## src/rtl/coffee_pkg.sv

```systemverilog
// Shared constants, FSM state type and valve decode for the coffee dispense sequencer.
package coffee_pkg;

  localparam logic [2:0] ESPRESSO   = 3'd0;
  localparam logic [2:0] WITH_MILK  = 3'd1;
  localparam logic [2:0] CAPPUCCINO = 3'd2;
  localparam logic [2:0] MOCACCINO  = 3'd3;

  localparam logic [2:0] WATER           = 3'd0;
  localparam logic [2:0] COFFEE          = 3'd1;
  localparam logic [2:0] MILK            = 3'd2;
  localparam logic [2:0] CHOCOLATE       = 3'd3;
  localparam logic [2:0] SUGAR           = 3'd4;
  localparam logic [2:0] LAST_INGREDIENT = SUGAR;

  localparam int unsigned VALVE_WATER     = 0;
  localparam int unsigned VALVE_COFFEE    = 1;
  localparam int unsigned VALVE_MILK      = 2;
  localparam int unsigned VALVE_CHOCOLATE = 3;
  localparam int unsigned VALVE_SUGAR     = 4;

  typedef enum logic [2:0] {
    S_IDLE,
    S_LOAD,
    S_DISPENSE,
    S_NEXT,
    S_DONE
  } fsm_t;

  function automatic logic [4:0] valve_onehot(input logic [2:0] idx);
    logic [4:0] v;
    v = '0;
    case (idx)
      WATER:     v[VALVE_WATER]     = 1'b1;
      COFFEE:    v[VALVE_COFFEE]    = 1'b1;
      MILK:      v[VALVE_MILK]      = 1'b1;
      CHOCOLATE: v[VALVE_CHOCOLATE] = 1'b1;
      SUGAR:     v[VALVE_SUGAR]     = 1'b1;
      default:   v = '0;
    endcase
    return v;
  endfunction

endpackage

```

## src/rtl/coffee_dispense_sequencer_unit_tick_gen.sv

```systemverilog
// Tick prescaler: counts 0..TICKS_PER_UNIT-1 while enabled, pulses tc on the terminal count.
module unit_tick_gen #(
  parameter int unsigned TICKS_PER_UNIT = 50_000_000
) (
  input  logic clk,
  input  logic rst_n,
  input  logic clear,
  input  logic enable,
  output logic tc
);

  localparam int unsigned W = $clog2(TICKS_PER_UNIT);
  localparam logic [W-1:0] LAST = W'(TICKS_PER_UNIT - 1);

  logic [W-1:0] cnt;

  assign tc = enable && (cnt == LAST);

  always_ff @(posedge clk or negedge rst_n) begin
    if (!rst_n) begin
      cnt <= '0;
    end else if (clear) begin
      cnt <= '0;
    end else if (enable) begin
      cnt <= tc ? '0 : cnt + W'(1);
    end
  end

endmodule

```

## src/rtl/coffee_dispense_sequencer.sv

```systemverilog
// Brew sequencer: walks ingredients 0..4, opening each valve for the looked-up number of time units.
module coffee_dispense_sequencer
  import coffee_pkg::*;
#(
  parameter int unsigned TICKS_PER_UNIT = 50_000_000
) (
  input  logic       clk,
  input  logic       rst_n,
  input  logic       start,
  input  logic [2:0] coffee_sel,
  input  logic [1:0] ingredient_time,
  output logic [2:0] coffee_type,
  output logic [2:0] state,
  output logic [4:0] valve,
  output logic       busy,
  output logic       done,
  output logic       reject
);

  fsm_t       fsm_q, fsm_d;
  logic [2:0] idx_d;
  logic [2:0] type_d;
  logic [1:0] unit_q, unit_d;
  logic [4:0] valve_d;
  logic       busy_d, done_d, reject_d;
  logic       tick_tc;

  unit_tick_gen #(
    .TICKS_PER_UNIT(TICKS_PER_UNIT)
  ) u_tick (
    .clk   (clk),
    .rst_n (rst_n),
    .clear (fsm_q == S_LOAD),
    .enable(fsm_q == S_DISPENSE),
    .tc    (tick_tc)
  );

  always_comb begin
    fsm_d    = fsm_q;
    idx_d    = state;
    type_d   = coffee_type;
    unit_d   = unit_q;
    reject_d = 1'b0;
    case (fsm_q)
      S_IDLE: begin
        idx_d = '0;
        if (start) begin
          if (coffee_sel inside {ESPRESSO, WITH_MILK, CAPPUCCINO, MOCACCINO}) begin
            type_d = coffee_sel;
            fsm_d  = S_LOAD;
          end else begin
            reject_d = 1'b1;
          end
        end
      end
      S_LOAD: begin
        // zero-time ingredients are skipped in place, without a NEXT cycle
        if (ingredient_time == 2'd0) begin
          if (state == LAST_INGREDIENT) begin
            fsm_d = S_DONE;
            idx_d = '0;
          end else begin
            idx_d = state + 3'd1;
          end
        end else begin
          unit_d = ingredient_time;
          fsm_d  = S_DISPENSE;
        end
      end
      S_DISPENSE: begin
        if (tick_tc) begin
          unit_d = unit_q - 2'd1;
          if (unit_q == 2'd1) fsm_d = S_NEXT;
        end
      end
      S_NEXT: begin
        if (state == LAST_INGREDIENT) begin
          fsm_d = S_DONE;
          idx_d = '0;
        end else begin
          idx_d = state + 3'd1;
          fsm_d = S_LOAD;
        end
      end
      S_DONE:  fsm_d = S_IDLE;
      default: fsm_d = S_IDLE;
    endcase

    // outputs are registered from the next state so they line up with the FSM state
    valve_d = (fsm_d == S_DISPENSE) ? valve_onehot(idx_d) : '0;
    busy_d  = (fsm_d == S_LOAD) || (fsm_d == S_DISPENSE) || (fsm_d == S_NEXT);
    done_d  = (fsm_d == S_DONE);
  end

  always_ff @(posedge clk or negedge rst_n) begin
    if (!rst_n) begin
      fsm_q       <= S_IDLE;
      state       <= '0;
      coffee_type <= '0;
      unit_q      <= '0;
      valve       <= '0;
      busy        <= 1'b0;
      done        <= 1'b0;
      reject      <= 1'b0;
    end else begin
      fsm_q       <= fsm_d;
      state       <= idx_d;
      coffee_type <= type_d;
      unit_q      <= unit_d;
      valve       <= valve_d;
      busy        <= busy_d;
      done        <= done_d;
      reject      <= reject_d;
    end
  end

endmodule

```

## config.mk

```make
export PLATFORM = asap7
export DESIGN_NAME = coffee_dispense_sequencer
export DESIGN_NICKNAME = d
export VERILOG_FILES = /design/src/rtl/coffee_pkg.sv /design/src/rtl/coffee_dispense_sequencer_unit_tick_gen.sv /design/src/rtl/coffee_dispense_sequencer.sv
export SDC_FILE = /design/constraint.sdc
export NUM_CORES = 1
export LEC_CHECK = 0
export BUFFER_PORTS_ARGS = -buffer_cell BUFx2_ASAP7_75t_R
export CAP_MARGIN = 25
export CORE_AREA = 1.5 1.5 10.2 10.4
export CORNER = TC
export DETAILED_ROUTE_END_ITERATION = 6
export DIE_AREA = 0 0 11.7 11.9
export HOLD_SLACK_MARGIN = 10.0
export PLACE_DENSITY = 0.74
export SYNTH_ARGS = -nofsm -noshare
export SYNTH_HDL_FRONTEND = slang
export SYNTH_SLANG_ARGS = --single-unit
```

## constraint.sdc

```tcl
# times in ps, capacitances in fF
create_clock -name clk -period 440 [get_ports clk]
set_input_delay 22 -clock clk [delete_from_list [all_inputs] [get_ports clk]]
set_output_delay 22 -clock clk [all_outputs]
set_load 5 [all_outputs]
```

* Yosys cells after proc, flatten, opt, wreduce, memory -nomap -nowiden
Cells that the tools add are included.
Widths: inputs -> output; s select.
** Storage, ports and cells
- Register bits after elaboration :: 45
- Word-level logic and storage cells :: 68
- Bits in writable memories :: 0
- Input bits :: 8
- Output and inout bits :: 14
- Bits in read-only memories :: 0
- Memories kept :: 0
- Bits in latches :: 0
** Cells by class
- Order comparisons :: 0
- Reductions and logical operators :: 11
- Bitwise operators :: 0
- Divide/modulo/power cells :: 0
- Eq/ne operators :: 19
- Add/subtract/negate cells :: 3
- Shift operators :: 0
- Mux-type cells :: 26
- $mul :: 0
** Operators with widths (number)
- $mux 26 :: 3
- $mux 3 :: 9
- $add 26x1->26 const B :: 1
- $eq 26x26->1 const B :: 1
- $eq 3x2->1 const B :: 8
- $eq 3x1->1 const B :: 4
- $pmux 3 s4 :: 1
- $eq 3x3->1 const B :: 3
- $logic_not 3->1 :: 3
- $pmux 3 s3 :: 1
- $mux 1 :: 8
- $reduce_and 3->1 :: 2
- $mux 5 :: 1
- $mux 2 :: 2
- $ne 2x2->1 const B :: 2
- $pmux 2 s2 :: 1
- $reduce_bool 4->1 :: 1
- $add 3x1->3 const B :: 1
- $eq 2x1->1 const B :: 1
- $logic_not 2->1 :: 1
- $logic_or 1x1->1 :: 2
- $reduce_bool 2->1 :: 1
- $sub 2x1->2 const B :: 1
- $logic_and 1x1->1 :: 1

* Depth between registers and ports, before layout
Gate-level depths: netlist of the first run.
- Depth in word-level cells :: 8
- Mapped depth :: 7
- Gate-level depth less buffers :: 6

* By module
From an unflattened synthesis of the first run, not the netlist that was laid out.
** Unflattened totals
- Cells, all modules :: 252
- Area total of the unflattened synthesis :: 36.421 um^2
** Modules (own cells, without submodules)
- unit_tick_gen :: instances 1, sequential area each 9.856 um^2, area an instance 22.089 um^2, cells an instance 149
- coffee_dispense_sequencer :: instances 1, sequential area each 6.823 um^2, area an instance 14.332 um^2, cells an instance 103

* Worst setup path before layout of the first run
No wires, ideal clock.
- Path type :: register -> register
- From :: reg u_tick.cnt[0]
- To :: reg u_tick.cnt[17]
- Setup slack :: 107.3 ps
- Setup time :: 18.7 ps
- Clock period less this slack :: 332.7 ps
- Path buffers :: 1
- Data required time :: 421.3 ps
- Arrival time :: 313.9 ps
- Cell stages (with the launch flop) :: 7
- Path through :: DFFASRHQNx1 -> OR4x2 -> OR4x1 -> BUFx2 -> OR3x1 -> XOR2x2 -> AND2x2
** Between the ends
- Cells in the longest elaborated chain, start to end :: 5
- Elaborated cells on any way between the ends :: 6
- Classes of those cells :: add/sub: 1; eq/ne: 1; mux: 3; reduce/logical: 1
** Ends and longest elaborated chain
- start: declaration :: RTL line coffee_dispense_sequencer_unit_tick_gen.sv:15 : logic [W-1:0] cnt;
- start signal: assignment :: RTL line coffee_dispense_sequencer_unit_tick_gen.sv:25 : cnt <= tc ? '0 : cnt + W'(1);
- branches (longest 2 deep; another with $add 26x1->26)
- $mux 26 (*) :: RTL line coffee_dispense_sequencer_unit_tick_gen.sv:25
- $mux 26 (*) :: RTL line coffee_dispense_sequencer_unit_tick_gen.sv:24 : end else if (enable) begin
- $mux 26 (*) :: RTL line coffee_dispense_sequencer_unit_tick_gen.sv:22 : end else if (clear) begin
Every way passes the cells marked *. The select of a mux whose other input is x is not followed.
A chain may end at the register's enable or synchronous reset.

* Worst setup path after layout of the first run
- From :: reg u_tick.cnt[0]
- To :: reg u_tick.cnt[19]
The elaborated chain is that of the path after synthesis.

==> results of run 1 <==
## worst max-delay path: cells and delay by family (launching register included)
kind	cells	cell delay [ps]
xor+xnor	1	35
flops	1	84
simple gates	4	231
## kinds of logic (layout without fill, tap and decap cells)
| group | count (synthesis) | after routing | share of synthesized area [%] |
|---|---|---|---|
| AO/OA/AOI/OAI | 47 | 47 | 13.70 |
| AND/OR/NAND/NOR | 120 | 120 | 30.44 |
| XOR/XNOR | 10 | 10 | 4.343 |
| other | 1 | 44 | 0.1184 |
| buffers and inverters | 45 | 78 | 6.238 |
| flip-flops | 44 | 44 | 45.16 |
## metrics by stage
step	utilization, %	cells	area [µm²]	hold slack [ps]
after floorplan	-	310	38.81	0.8373
after global placement	55.82	389	41.67	47.36
after detailed placement	55.82	389	41.67	47.97
after CTS	57.77	407	43.13	12.94
after global routing	57.77	407	43.13	10.95
final	57.77	407	43.13	12.74
## final cells by class
class	count	area [µm²]	area share, %
tie cells	44	1.925	4.462
inverters	38	1.677	3.888
well taps	64	1.866	4.327
multi-input cells	177	17.90	41.51
clock buffers	6	0.5686	1.318
flip-flops and latches	44	16.68	38.67
clock inverters	2	0.1604	0.3719
repair buffers	32	2.347	5.443
## state kept, by name (all words and copies together), names as in the netlist
signal and cells:
u_tick.cnt 26, valve 5, coffee_type 3, state 3, fsm_q 2, unit_q 2
busy 1, done 1, reject 1
## synthesized netlist by cell type
| cell type | n | area share [%] |
|---|---|---|
| INVx1 | 37 | 4.4 |
| AND4x1 | 7 | 1.9 |
| XOR2x2 | 8 | 3.5 |
| NOR2x1 | 10 | 2.4 |
| OR5x1 | 6 | 1.9 |
| AND3x1 | 19 | 4.5 |
| DFFASRHQNx1 | 44 | 45 |
| NOR3x1 | 3 | 1.3 |
| AO21x1 | 18 | 4.3 |
| NAND2x1 | 10 | 2.4 |
| AOI21x1 | 1 | 0.32 |
| TIEHIx1 | 1 | 0.12 |
| AOI22x1 | 1 | 0.39 |
| OA21x2 | 11 | 3.0 |
| OA211x2 | 8 | 2.5 |
| INVx2 | 1 | 0.16 |
| OR4x2 | 1 | 0.32 |
| OR2x2 | 7 | 1.7 |
| BUFx2 | 5 | 0.99 |
| OR4x1 | 15 | 4.1 |
| AND2x2 | 19 | 4.5 |
| BUFx6f | 1 | 0.39 |
| OR3x1 | 23 | 5.4 |
| AO32x1 | 1 | 0.32 |
| OA22x2 | 1 | 0.39 |
| AOI211x1 | 1 | 0.47 |
| AO31x2 | 1 | 0.63 |
| XNOR2x2 | 2 | 0.87 |
| OAI21x1 | 3 | 0.95 |
| BUFx4f | 1 | 0.32 |
| OAI22x1 | 1 | 0.39 |
## metal layers
layer  vias up  part of all wire (%)
M3         140                    47
M6           0                     0
M2        1476                    41
M5           0                   2.3
M7           -                     0
M4          17                   9.2
M1        1031                     -
## placed cells by master (no fill, tap or decap), types with 6 or more instances in the layout
| cell type | count |
|---|---|
| AO21x1 | 18 |
| OR2x2 | 7 |
| OR4x1 | 15 |
| AND4x1 | 7 |
| AND3x1 | 19 |
| OR3x1 | 23 |
| NOR2x1 | 10 |
| TIEHIx1 | 44 |
| DFFASRHQNx1 | 44 |
| AND2x2 | 19 |
| OA211x2 | 8 |
| OR5x1 | 6 |
| NAND2x1 | 10 |
| XOR2x2 | 8 |
| INVx1 | 37 |
| OA21x2 | 11 |
| BUFx2 | 36 |
## final timing paths
path                       slack (ps)        endpoint  cells after the start          start
setup reg to reg                   73  u_tick.cnt[19]                      5  u_tick.cnt[0]
hold reg to reg                    60       unit_q[1]                      1      unit_q[1]
setup / recovery                   73  u_tick.cnt[19]                      5  u_tick.cnt[0]
max in group asynchronous         388        fsm_q[1]                      2          rst_n
min in group clk                   15  coffee_type[0]                      4  coffee_sel[0]
hold / removal                     13  u_tick.cnt[14]                      2          rst_n
## power breakdown
part | internal, mW | switching [mW]
logic | 0.0800 | 0.113
registers | 0.107 | 0.0222
clock network | 0.0232 | 0.0396
==> flow_summary.rst, run 1 <==
.. list-table::
   :header-rows: 1

   * - Metric
     - Value
   * - Final-layout fill cell count
     - 399
   * - Share of the clock period used by the worst path
     - 83.49%
   * - Setup slack after placement
     - 81.88 ps
   * - Wire length of the first global-routing pass
     - 1.075 mm
   * - Clock insertion delay at the later pin of the skew report
     - 56 ps
   * - Vias per Instance
     - 6.545
   * - Library cells used by synthesis
     - 31
   * - Ratio of cells with drive above 1 in the final layout
     - 28.86%
   * - Clock tree root driver cell
     - BUFx2
   * - Syn avg cell area
     - 0.1383 µm²
   * - Total number of yosys warnings
     - 1
   * - Synth Register Bits
     - 44
   * - M3 routed WL
     - 304 µm
   * - Congestion Overflow GR
     - 0
   * - Clock tree from TritonCTS
     - built
   * - Proportion of synthesized chip area in sequential cells
     - 45.16%
   * - Total via count in the routed design
     - 2664
   * - Number of max-slew violations in the final report
     - 0
   * - Io pins
     - 22
   * - Global routing's busiest layer
     - M2
   * - CTS sink count
     - 44
   * - Largest stage delay, worst path
     - 88 ps
   * - # nets final
     - 350
   * - Final total power
     - 0.3853 mW
   * - Global routing usage on M3
     - 11.55%
   * - Area of the die
     - 139.2 µm²
   * - Post-route DRC violation count
     - 0
   * - Minimum clock period after layout
     - 367.3 ps
   * - Width of the chip
     - 11.70 µm
   * - Placeable core region
     - 74.65 µm²
   * - Unrepaired setup endpoints after global routing
     - false
   * - Worst endpoint required time
     - 481 ps
   * - Instance count of the mapped netlist
     - 267
   * - Largest vdd supply drop
     - 2804 µV
   * - Final worst setup slack
     - 72.66 ps
   * - Outcome
     - finished, final reports clean
   * - Count of hold-fix buffers inserted at cts
     - 10
   * - Number of routed nets with antenna violations
     - 0
   * - Aggregate global-route resource usage
     - 5.823%
   * - Post-CTS setup-driven buffer insertion count
     - 0
   * - Deepest clock path buffer count
     - 2
   * - CTS resizes
     - 0
   * - Sort of element at the start of the critical path
     - register
   * - Final HPWL DP
     - 461.9 µm
   * - Post-DR wirelength/cell
     - 1.575 µm
   * - Routed Wire Length
     - 641 µm
   * - M4 usage in global routing
     - 1.439%
   * - Number of buffers created by CTS
     - 5
   * - Final setup violating endpoints
     - 0
   * - Area Growth Syn to Fin
     - 16.78%
   * - Worst rel slew slack
     - 40.33%
   * - Crit Path Category
     - reg -> reg
   * - Power Dens Cells
     - 8934 nW/µm²
   * - # rows
     - 32
   * - Maximum number of pins on one net before global-route repair
     - 45
   * - Max-cap viol count
     - 0
   * - Fmax
     - 2722 MHz
   * - TNS Setup
     - 0 ps
   * - Effective utilization at floorplan
     - 49.47%
   * - Slowest library cell on the worst path
     - OR4x1
   * - Worst Path Max Fanout
     - 17
   * - M2 usage in global routing
     - 13.73%
   * - Diodes inserted
     - 0
   * - Starting DRT DRC Count
     - 87
   * - H-tree Lvls
     - 2
   * - Static Leak
     - 30.16 nW
   * - Die outline height
     - 11.90 µm
   * - Routed wire length on M4
     - 59 µm
   * - Number of hold-slack violations in the final timing report
     - 0
   * - Post-Route Skew
     - 6.463 ps
   * - Netlist area before placement
     - 36.93 µm²
   * - DRT Pass-1 Iters
     - 3
   * - Worst endpoint data arrival time
     - 409 ps
   * - Cells traversed along the worst timing path
     - OR4x2 > OR4x1 > OR5x1 > XOR2x2 > AND2x2
   * - Worst min-delay path category
     - in -> async
   * - Critical Path Sink Type
     - register
   * - Routability cong.
     - 0.5479
   * - Clock-pin slew of the registers on the worst-case setup and hold paths
     - 41 ps
   * - Number of buffers added on ports
     - 21
   * - Length of routed wiring on M2
     - 261 µm
   * - Vias in the first global route
     - 2407
   * - Worst-margin pin slew
     - 190.9 ps
Note: power is estimated with default switching activity, not from simulation.
==> run 2, diff against run 1 <==
==> constraint.sdc (replaced) <==
# times in ps, capacitances in fF
create_clock -name clk -period 363 [get_ports clk]
set_input_delay 18.15 -clock clk [delete_from_list [all_inputs] [get_ports clk]]
set_output_delay 18.15 -clock clk [all_outputs]
set_load 5 [all_outputs]
==> run 2 against run 1 <==
Clock power grew 20%. Critical path type unchanged. Register-to-register slack got worse by 55 ps. Die area unchanged. Combinational power rose by 33%. Sequential share of layout area is 0.45 points lower. Routed wire length increased by 3.0%. Total power is 25% higher. Largest cell class unchanged. Design area rose by 1.2%. Worst hold slack worse by 1.9 ps. Critical endpoint is now busy. Sequential power rose by 16%. First-iteration DRC count is 67% lower.
==> flow_summary.rst, run 2 (synthesis gave the netlist of run 1 again) <==
.. list-table::
   :header-rows: 1

   * - Metric
     - Value
   * - Most common cell on crit path
     - OR5x1
   * - Cells traversed along the worst timing path
     - OR4x2 > OR5x1 > OR5x1 > OA21x2 > NAND2x1
   * - Area of the die
     - 139.2 µm² (unchanged)
   * - Die outline height
     - 11.90 µm (unchanged)
   * - Clock insertion delay at the later pin of the skew report
     - 56 ps (about the same)
   * - Biggest regs
     - u_tick.cnt x26, valve x5
   * - Final total power
     - 0.4830 mW (+25%)
   * - TNS Setup
     - 0 ps (unchanged)
   * - Io pins
     - 22 (unchanged)
   * - Worst endpoint required time
     - 399 ps (-82 ps)
   * - H-tree Lvls
     - 2 (unchanged)
   * - Vias per Instance
     - 6.450 (-1.5%)
   * - Area Growth Syn to Fin
     - 18.16%
   * - CTS resizes
     - 0 (unchanged)
   * - Net switching power
     - 0.2177 mW (+25%)
   * - Top reg by flops
     - u_tick.cnt
   * - Power Dens Cells
     - 11070 nW/µm² (+24%)
   * - Number of routed nets with antenna violations
     - 0 (unchanged)
   * - Critical Path Sink Type
     - register
   * - Post-route DRC violation count
     - 0 (unchanged)
   * - Worst endpoint data arrival time
     - 382 ps (-27 ps)
   * - Aggregate global-route resource usage
     - 5.958% (+0.14 points)
   * - Number of hold-slack violations in the final timing report
     - 0 (unchanged)
   * - Total via count in the routed design
     - 2664 (unchanged)
   * - # nets final
     - 356 (+1.7%)
   * - Most frequent cells in the layout
     - DFFASRHQNx1 (44), TIEHIx1 (44), INVx1 (37), BUFx2 (37), OR3x1 (23)
   * - Width of the chip
     - 11.70 µm (unchanged)
   * - Sort of element at the start of the critical path
     - register
   * - Effective utilization at floorplan
     - 49.47% (unchanged)
   * - Number of buffers added on ports
     - 21 (unchanged)
   * - Internal power
     - 0.2653 mW (+26%)
   * - M4 usage in global routing
     - 1.525% (+0.086 points)
   * - Vias in the first global route
     - 2400 (-0.29%)
   * - Sw frac
     - 45.07% (-0.27 points)
   * - Global routing's busiest layer
     - M2
   * - Post-DR wirelength/cell
     - 1.598 µm (+1.5%)
   * - Hold WS
     - 10.89 ps (-1.857 ps)
   * - Routed Wire Length
     - 660 µm (+3.0%)
   * - Number of buffers created by CTS
     - 5 (unchanged)
   * - Worst min-delay path category
     - in -> async
   * - Congestion Overflow GR
     - 0 (unchanged)
   * - Placeable core region
     - 74.65 µm² (unchanged)
   * - Diodes inserted
     - 0 (unchanged)
   * - Number of max-slew violations in the final report
     - 0 (unchanged)
   * - Worst-margin pin slew
     - 188.9 ps (-2.043 ps)
   * - Final-layout fill cell count
     - 410 (+2.8%)
   * - Clock tree from TritonCTS
     - built
   * - Slowest library cell on the worst path
     - OR5x1
   * - Final setup violating endpoints
     - 0 (unchanged)
   * - Max-cap viol count
     - 0 (unchanged)
   * - Routability cong.
     - 0.5672 (+3.5%)
   * - M2 usage in global routing
     - 13.69% (-0.043 points)
   * - DRT Pass-1 Iters
     - 2 (-1)
   * - # rows
     - 32 (unchanged)
   * - Maximum number of pins on one net before global-route repair
     - 45 (unchanged)
   * - Wire length of the first global-routing pass
     - 1.095 mm (+1.9%)
   * - Clock-pin slew of the registers on the worst-case setup and hold paths
     - 43 ps (+2 ps)
   * - Largest vdd supply drop
     - 3330 µV (+19%)
   * - Deepest clock path buffer count
     - 2 (unchanged)
   * - Static Leak
     - 30.91 nW (+2.5%)
   * - Worst Path Max Fanout
     - 12 (-5)
   * - Worst rel slew slack
     - 40.97% (+0.64 points)
   * - Post-CTS setup-driven buffer insertion count
     - 0 (unchanged)
   * - Crit Path Category
     - reg -> reg
   * - Global routing usage on M3
     - 12.44% (+0.89 points)
   * - Largest register FFs
     - 26 (unchanged)
   * - Post-Route Skew
     - 6.623 ps (+0.1597 ps)
   * - Outcome
     - finished, final reports clean
   * - Share of power burned in the clock network
     - 15.6% (-0.7 points)
   * - Largest stage delay, worst path
     - 75 ps (-13 ps)
   * - Seq pwr share
     - 31.2% (-2.4 points)
   * - Unrepaired setup endpoints after global routing
     - false
   * - Clock tree root driver cell
     - BUFx2
   * - Share of the clock period used by the worst path
     - 95.20% (+12 points)
   * - Ratio of cells with drive above 1 in the final layout
     - 30.09% (+1.2 points)
   * - Part of the total power dissipated in combinational logic
     - 53.2% (+3.1 points)
   * - Final HPWL DP
     - 486.1 µm (+5.2%)
   * - Minimum clock period after layout
     - 345.6 ps (-21.76 ps)
   * - Starting DRT DRC Count
     - 29 (-67%)
   * - CTS sink count
     - 44 (unchanged)
   * - Fmax
     - 2894 MHz (+6.3%)
run 2: layout make-up:
type                    count  area (µm²)  share of cell area (%)
repair buffers             38       2.858                   6.549
well taps                  64       1.866                   4.277
inverters                  38       1.677                   3.842
tie cells                  44       1.925                   4.410
flip-flops and latches     44       16.68                   38.22
clock buffers               6      0.5686                   1.303
clock inverters             2      0.1604                  0.3675
multi-input cells         177       17.90                   41.03
run 2: routing by layer:
layer	vias to the layer above	wire, µm	share of wire (%)
M1	1043	-	-
M2	1479	262	40
M3	127	333	50
M4	15	52	7.9
M5	0	12	1.8
M6	0	0	0
M7	-	0	0
run 2: what timing repair did:
item,4_1_cts,5_1_grt
hold buffers,11,0
hold endpoints to repair,49,0
endpoints found under the setup margin,0,0
run 2: worst paths after layout:
path	start	end	slack, ps	cells after the start
worst max-delay path	u_tick.cnt[2]	busy	17	5
worst min-delay path	rst_n	u_tick.cnt[14]	11	2
worst max register to register	u_tick.cnt[2]	busy	17	5
worst min register to register	unit_q[1]	unit_q[1]	62	1
max in group asynchronous	rst_n	state[2]	315	2
min in group clk	start	coffee_type[1]	13	4
run 2: worst max-delay path: cells and delay by family (launching register included):
family | cells | cell delay [ps]
AOI/OAI and AO/OA | 1 | 51
DFF | 1 | 74
and+or+nand+nor | 4 | 199
run 2: metrics by stage:
stage          worst slack, ps  std cells  area [µm²]  util (%)
6_report                 17.42        413       43.64     58.46
2_1_floorplan            30.32        310       38.81         -
4_1_cts                  18.83        413       43.64     58.46
5_1_grt                  8.276        413       43.64     58.46
3_5_place_dp             23.97        394       42.11     56.41
3_3_place_gp             29.51        394       42.11     56.41
run 2: power groups by stage:
stage / combinational (mW) / clock [mW] / sequential, mW
after floorplan: 0.208 / 0 / 0.151
after global placement: 0.250 / 0 / 0.154
after detailed placement: 0.251 / 0 / 0.154
after CTS: 0.256 / 0.0767 / 0.150
after global routing: 0.268 / 0.0807 / 0.152
final: 0.257 / 0.0754 / 0.151
==> run 3, diff against run 2 <==
--- a/config.mk
+++ b/config.mk
@@ -12,7 +12,7 @@
 export DETAILED_ROUTE_END_ITERATION = 6
 export DIE_AREA = 0 0 11.7 11.9
 export HOLD_SLACK_MARGIN = 10.0
-export PLACE_DENSITY = 0.74
+export PLACE_DENSITY = 0.69
 export SYNTH_ARGS = -nofsm -noshare
 export SYNTH_HDL_FRONTEND = slang
 export SYNTH_SLANG_ARGS = --single-unit
==> run 3 against run 2 <==
Design area fell by 0.10%. Flip-flop and latch count did not move. Fmax rose by 3.4%. Routed wire length fell by 0.45%. Combinational power fell by 2%. Total power fell by 3.8%. Worst hold slack got worse by 2.1 ps. Critical path type unchanged. Largest cell class unchanged.
==> flow_summary.rst, run 3 (synthesis gave the netlist of run 1 again) <==
.. list-table::
   :header-rows: 1

   * - Metric
     - Value
   * - Beginning of the worst register-to-register path
     - u_tick.cnt[2]
   * - Final setup violating endpoints
     - 0 (unchanged)
   * - Die outline height
     - 11.90 µm (unchanged)
   * - Worst endpoint required time
     - 404 ps (+4 ps)
   * - Deepest clock path buffer count
     - 2 (unchanged)
   * - Largest register FFs
     - 26 (unchanged)
   * - Sw frac
     - 45.59% (+0.52 points)
   * - Aggregate global-route resource usage
     - 6.050% (+0.092 points)
   * - Worst Path Max Fanout
     - 15 (+3)
   * - Number of routed nets with antenna violations
     - 0 (unchanged)
   * - Area of combinational cells with multiple inputs
     - 17.90 µm² (unchanged)
   * - Post-route DRC violation count
     - 0 (unchanged)
   * - Number of hold-slack violations in the final timing report
     - 0 (unchanged)
   * - H-tree Lvls
     - 2 (unchanged)
   * - Clock insertion delay at the later pin of the skew report
     - 55 ps (about the same)
   * - Post-DR wirelength/cell
     - 1.587 µm (-0.69%)
   * - Ratio of cells with drive above 1 in the final layout
     - 30.29% (+0.20 points)
   * - Net switching power
     - 0.2119 mW (-2.7%)
   * - Final HPWL DP
     - 490.5 µm (+0.91%)
   * - Number of max-slew violations in the final report
     - 0 (unchanged)
   * - Static Leak
     - 30.99 nW (+0.25%)
   * - Maximum number of pins on one net before global-route repair
     - 45 (unchanged)
   * - Unrepaired setup endpoints after global routing
     - false
   * - Worst endpoint data arrival time
     - 375 ps (-7 ps)
   * - Crit Path Category
     - reg -> reg
   * - Io pins
     - 22 (unchanged)
   * - Clock tree root driver cell
     - BUFx2
   * - Worst-margin pin slew
     - 188.7 ps (-0.1817 ps)
   * - Clock tree from TritonCTS
     - built
   * - Routability cong.
     - 0.5579 (-1.6%)
   * - Total via count in the routed design
     - 2716 (+2.0%)
   * - Clock-pin slew of the registers on the worst-case setup and hold paths
     - 41 ps (-2 ps)
   * - Vias per Instance
     - 6.560 (+1.7%)
   * - Fmax
     - 2992 MHz (+3.4%)
   * - DRT Pass-1 Iters
     - 3 (+1)
   * - Post-Route Skew
     - 6.630 ps (+0.007130 ps)
   * - Width of the chip
     - 11.70 µm (unchanged)
   * - Worst min-delay path category
     - in -> async
   * - M3 routed WL
     - 311 µm (-6.6%)
   * - Largest vdd supply drop
     - 4259 µV (+28%)
   * - Worst rel slew slack
     - 41.03% (+0.057 points)
   * - Share of the clock period used by the worst path
     - 92.07% (-3.1 points)
   * - Slowest library cell on the worst path
     - OR4x1
   * - Placeable core region
     - 74.65 µm² (unchanged)
   * - Congestion Overflow GR
     - 0 (unchanged)
   * - # nets final
     - 358 (+0.56%)
   * - Biggest regs
     - u_tick.cnt x26, valve x5
   * - Number of buffers and inverters on the critical path
     - 0 (unchanged)
   * - Share of power burned in the clock network
     - 13.2% (-2.4 points)
   * - Area Growth Syn to Fin
     - 18.04%
   * - Length of routed wiring on M2
     - 264 µm (+0.76%)
   * - Final-layout fill cell count
     - 419 (+2.2%)
   * - Vias in the first global route
     - 2445 (+1.9%)
   * - CTS sink count
     - 44 (unchanged)
   * - Sort of element at the start of the critical path
     - register
   * - Largest stage delay, worst path
     - 79 ps (+4 ps)
   * - Critical Path Sink Type
     - register
   * - Most frequent cells in the layout
     - DFFASRHQNx1 (44), TIEHIx1 (44), INVx1 (37), BUFx2 (37), OR3x1 (23)
   * - Top reg by flops
     - u_tick.cnt
   * - Minimum clock period after layout
     - 334.2 ps (-11.35 ps)
   * - Power Dens Cells
     - 10660 nW/µm² (-3.7%)
   * - Kind of cell adding the most delay to the critical path
     - simple AND/OR/NAND/NOR gates
   * - Routed Wire Length
     - 657 µm (-0.45%)
   * - Starting DRT DRC Count
     - 55 (+90%)
   * - Routed wire length on M4
     - 66 µm (+27%)
   * - Internal power
     - 0.2528 mW (-4.7%)
   * - # rows
     - 32 (unchanged)
   * - Part of the total power dissipated in combinational logic
     - 54.5% (+1.3 points)
   * - Diodes inserted
     - 0 (unchanged)
   * - Number of buffers added on ports
     - 21 (unchanged)
   * - Number of buffers created by CTS
     - 5 (unchanged)
   * - Seq pwr share
     - 32.3% (+1.1 points)
   * - Max-cap viol count
     - 0 (unchanged)
   * - Wire length of the first global-routing pass
     - 1.114 mm (+1.7%)
   * - Cells traversed along the worst timing path
     - OR4x2 > OR4x1 > OR5x1 > XOR2x2 > AND2x2
   * - Outcome
     - finished, final reports clean
   * - Final total power
     - 0.4647 mW (-3.8%)
   * - CP Launch Point
     - u_tick.cnt[2]
   * - Area of the die
     - 139.2 µm² (unchanged)
   * - Finished Core Util
     - 58.40% (-0.059 points)
   * - TNS Setup
     - 0 ps (unchanged)
   * - Effective utilization at floorplan
     - 49.47% (unchanged)
   * - Footprint of the flip-flops and latches
     - 16.68 µm² (unchanged)
-- run 3: cell types whose count changed in the layout (fill, tap and decap cells not counted), sizes merged --
cell,change
BUF,+1
-- run 3: metal layers --
metal  share of wire [%]  track usage, %
M2                    40           14.37
M3                    47           11.97
M4                    10           1.669
M5                   2.1           1.447
M6                     0               0
M7                     0               0
-- run 3: path summary, 6_finish.rpt --
check / end / slack [ps] / cells past startpoint
setup / recovery: u_tick.cnt[19] / 29 / 5
hold / removal: u_tick.cnt[14] / 9 / 2
setup reg to reg: u_tick.cnt[19] / 29 / 5
hold reg to reg: unit_q[1] / 60 / 1
max in group asynchronous: u_tick.cnt[11] / 315 / 2
min in group clk: coffee_type[1] / 14 / 4
-- run 3: layout make-up --
class	instances	share of cell area, %
Clock buffer	5	0.8361
Clock inverter	2	0.3344
Inverter	38	3.846
Multi-Input combinational cell	177	41.07
Sequential cell	44	38.26
Tap cell	64	4.281
Tie cell	44	4.415
Timing Repair Buffer	40	6.957
-- run 3: worst reg2reg max path: cells and delay by family, from the launching register on --
| kind | cells | stage delay [ps] |
|---|---|---|
| and+or+nand+nor | 4 | 212 |
| xor gates and xnor gates | 1 | 35 |
| DFF | 1 | 74 |
-- run 3: power by group through the flow --
stage	Combinational, mW	Sequential, mW	Clock (mW)
finish	0.253	0.150	0.0614
global route	0.267	0.153	0.0677
CTS	0.254	0.150	0.0630
detailed placement	0.251	0.154	0
global placement	0.250	0.154	0
floorplan	0.208	0.151	0
-- run 3: repair_timing --
action                                 CTS  global route
gates resized for setup                  0             0
hold buffers                            10             1
endpoints found under the hold margin   49             1
setup endpoints to repair                0             0
setup buffers                            0             0
-- run 3: metrics by stage --
stage	area, µm²	setup WS, ps	std cells	hold WS (ps)
3_5_place_dp	42.28	32.11	396	44.01
2_1_floorplan	38.81	30.32	310	-3.013
5_1_grt	43.59	17.16	414	10.74
6_report	43.59	28.77	414	8.818
3_3_place_gp	42.28	37.25	396	44.12
4_1_cts	43.52	28.24	413	10.98
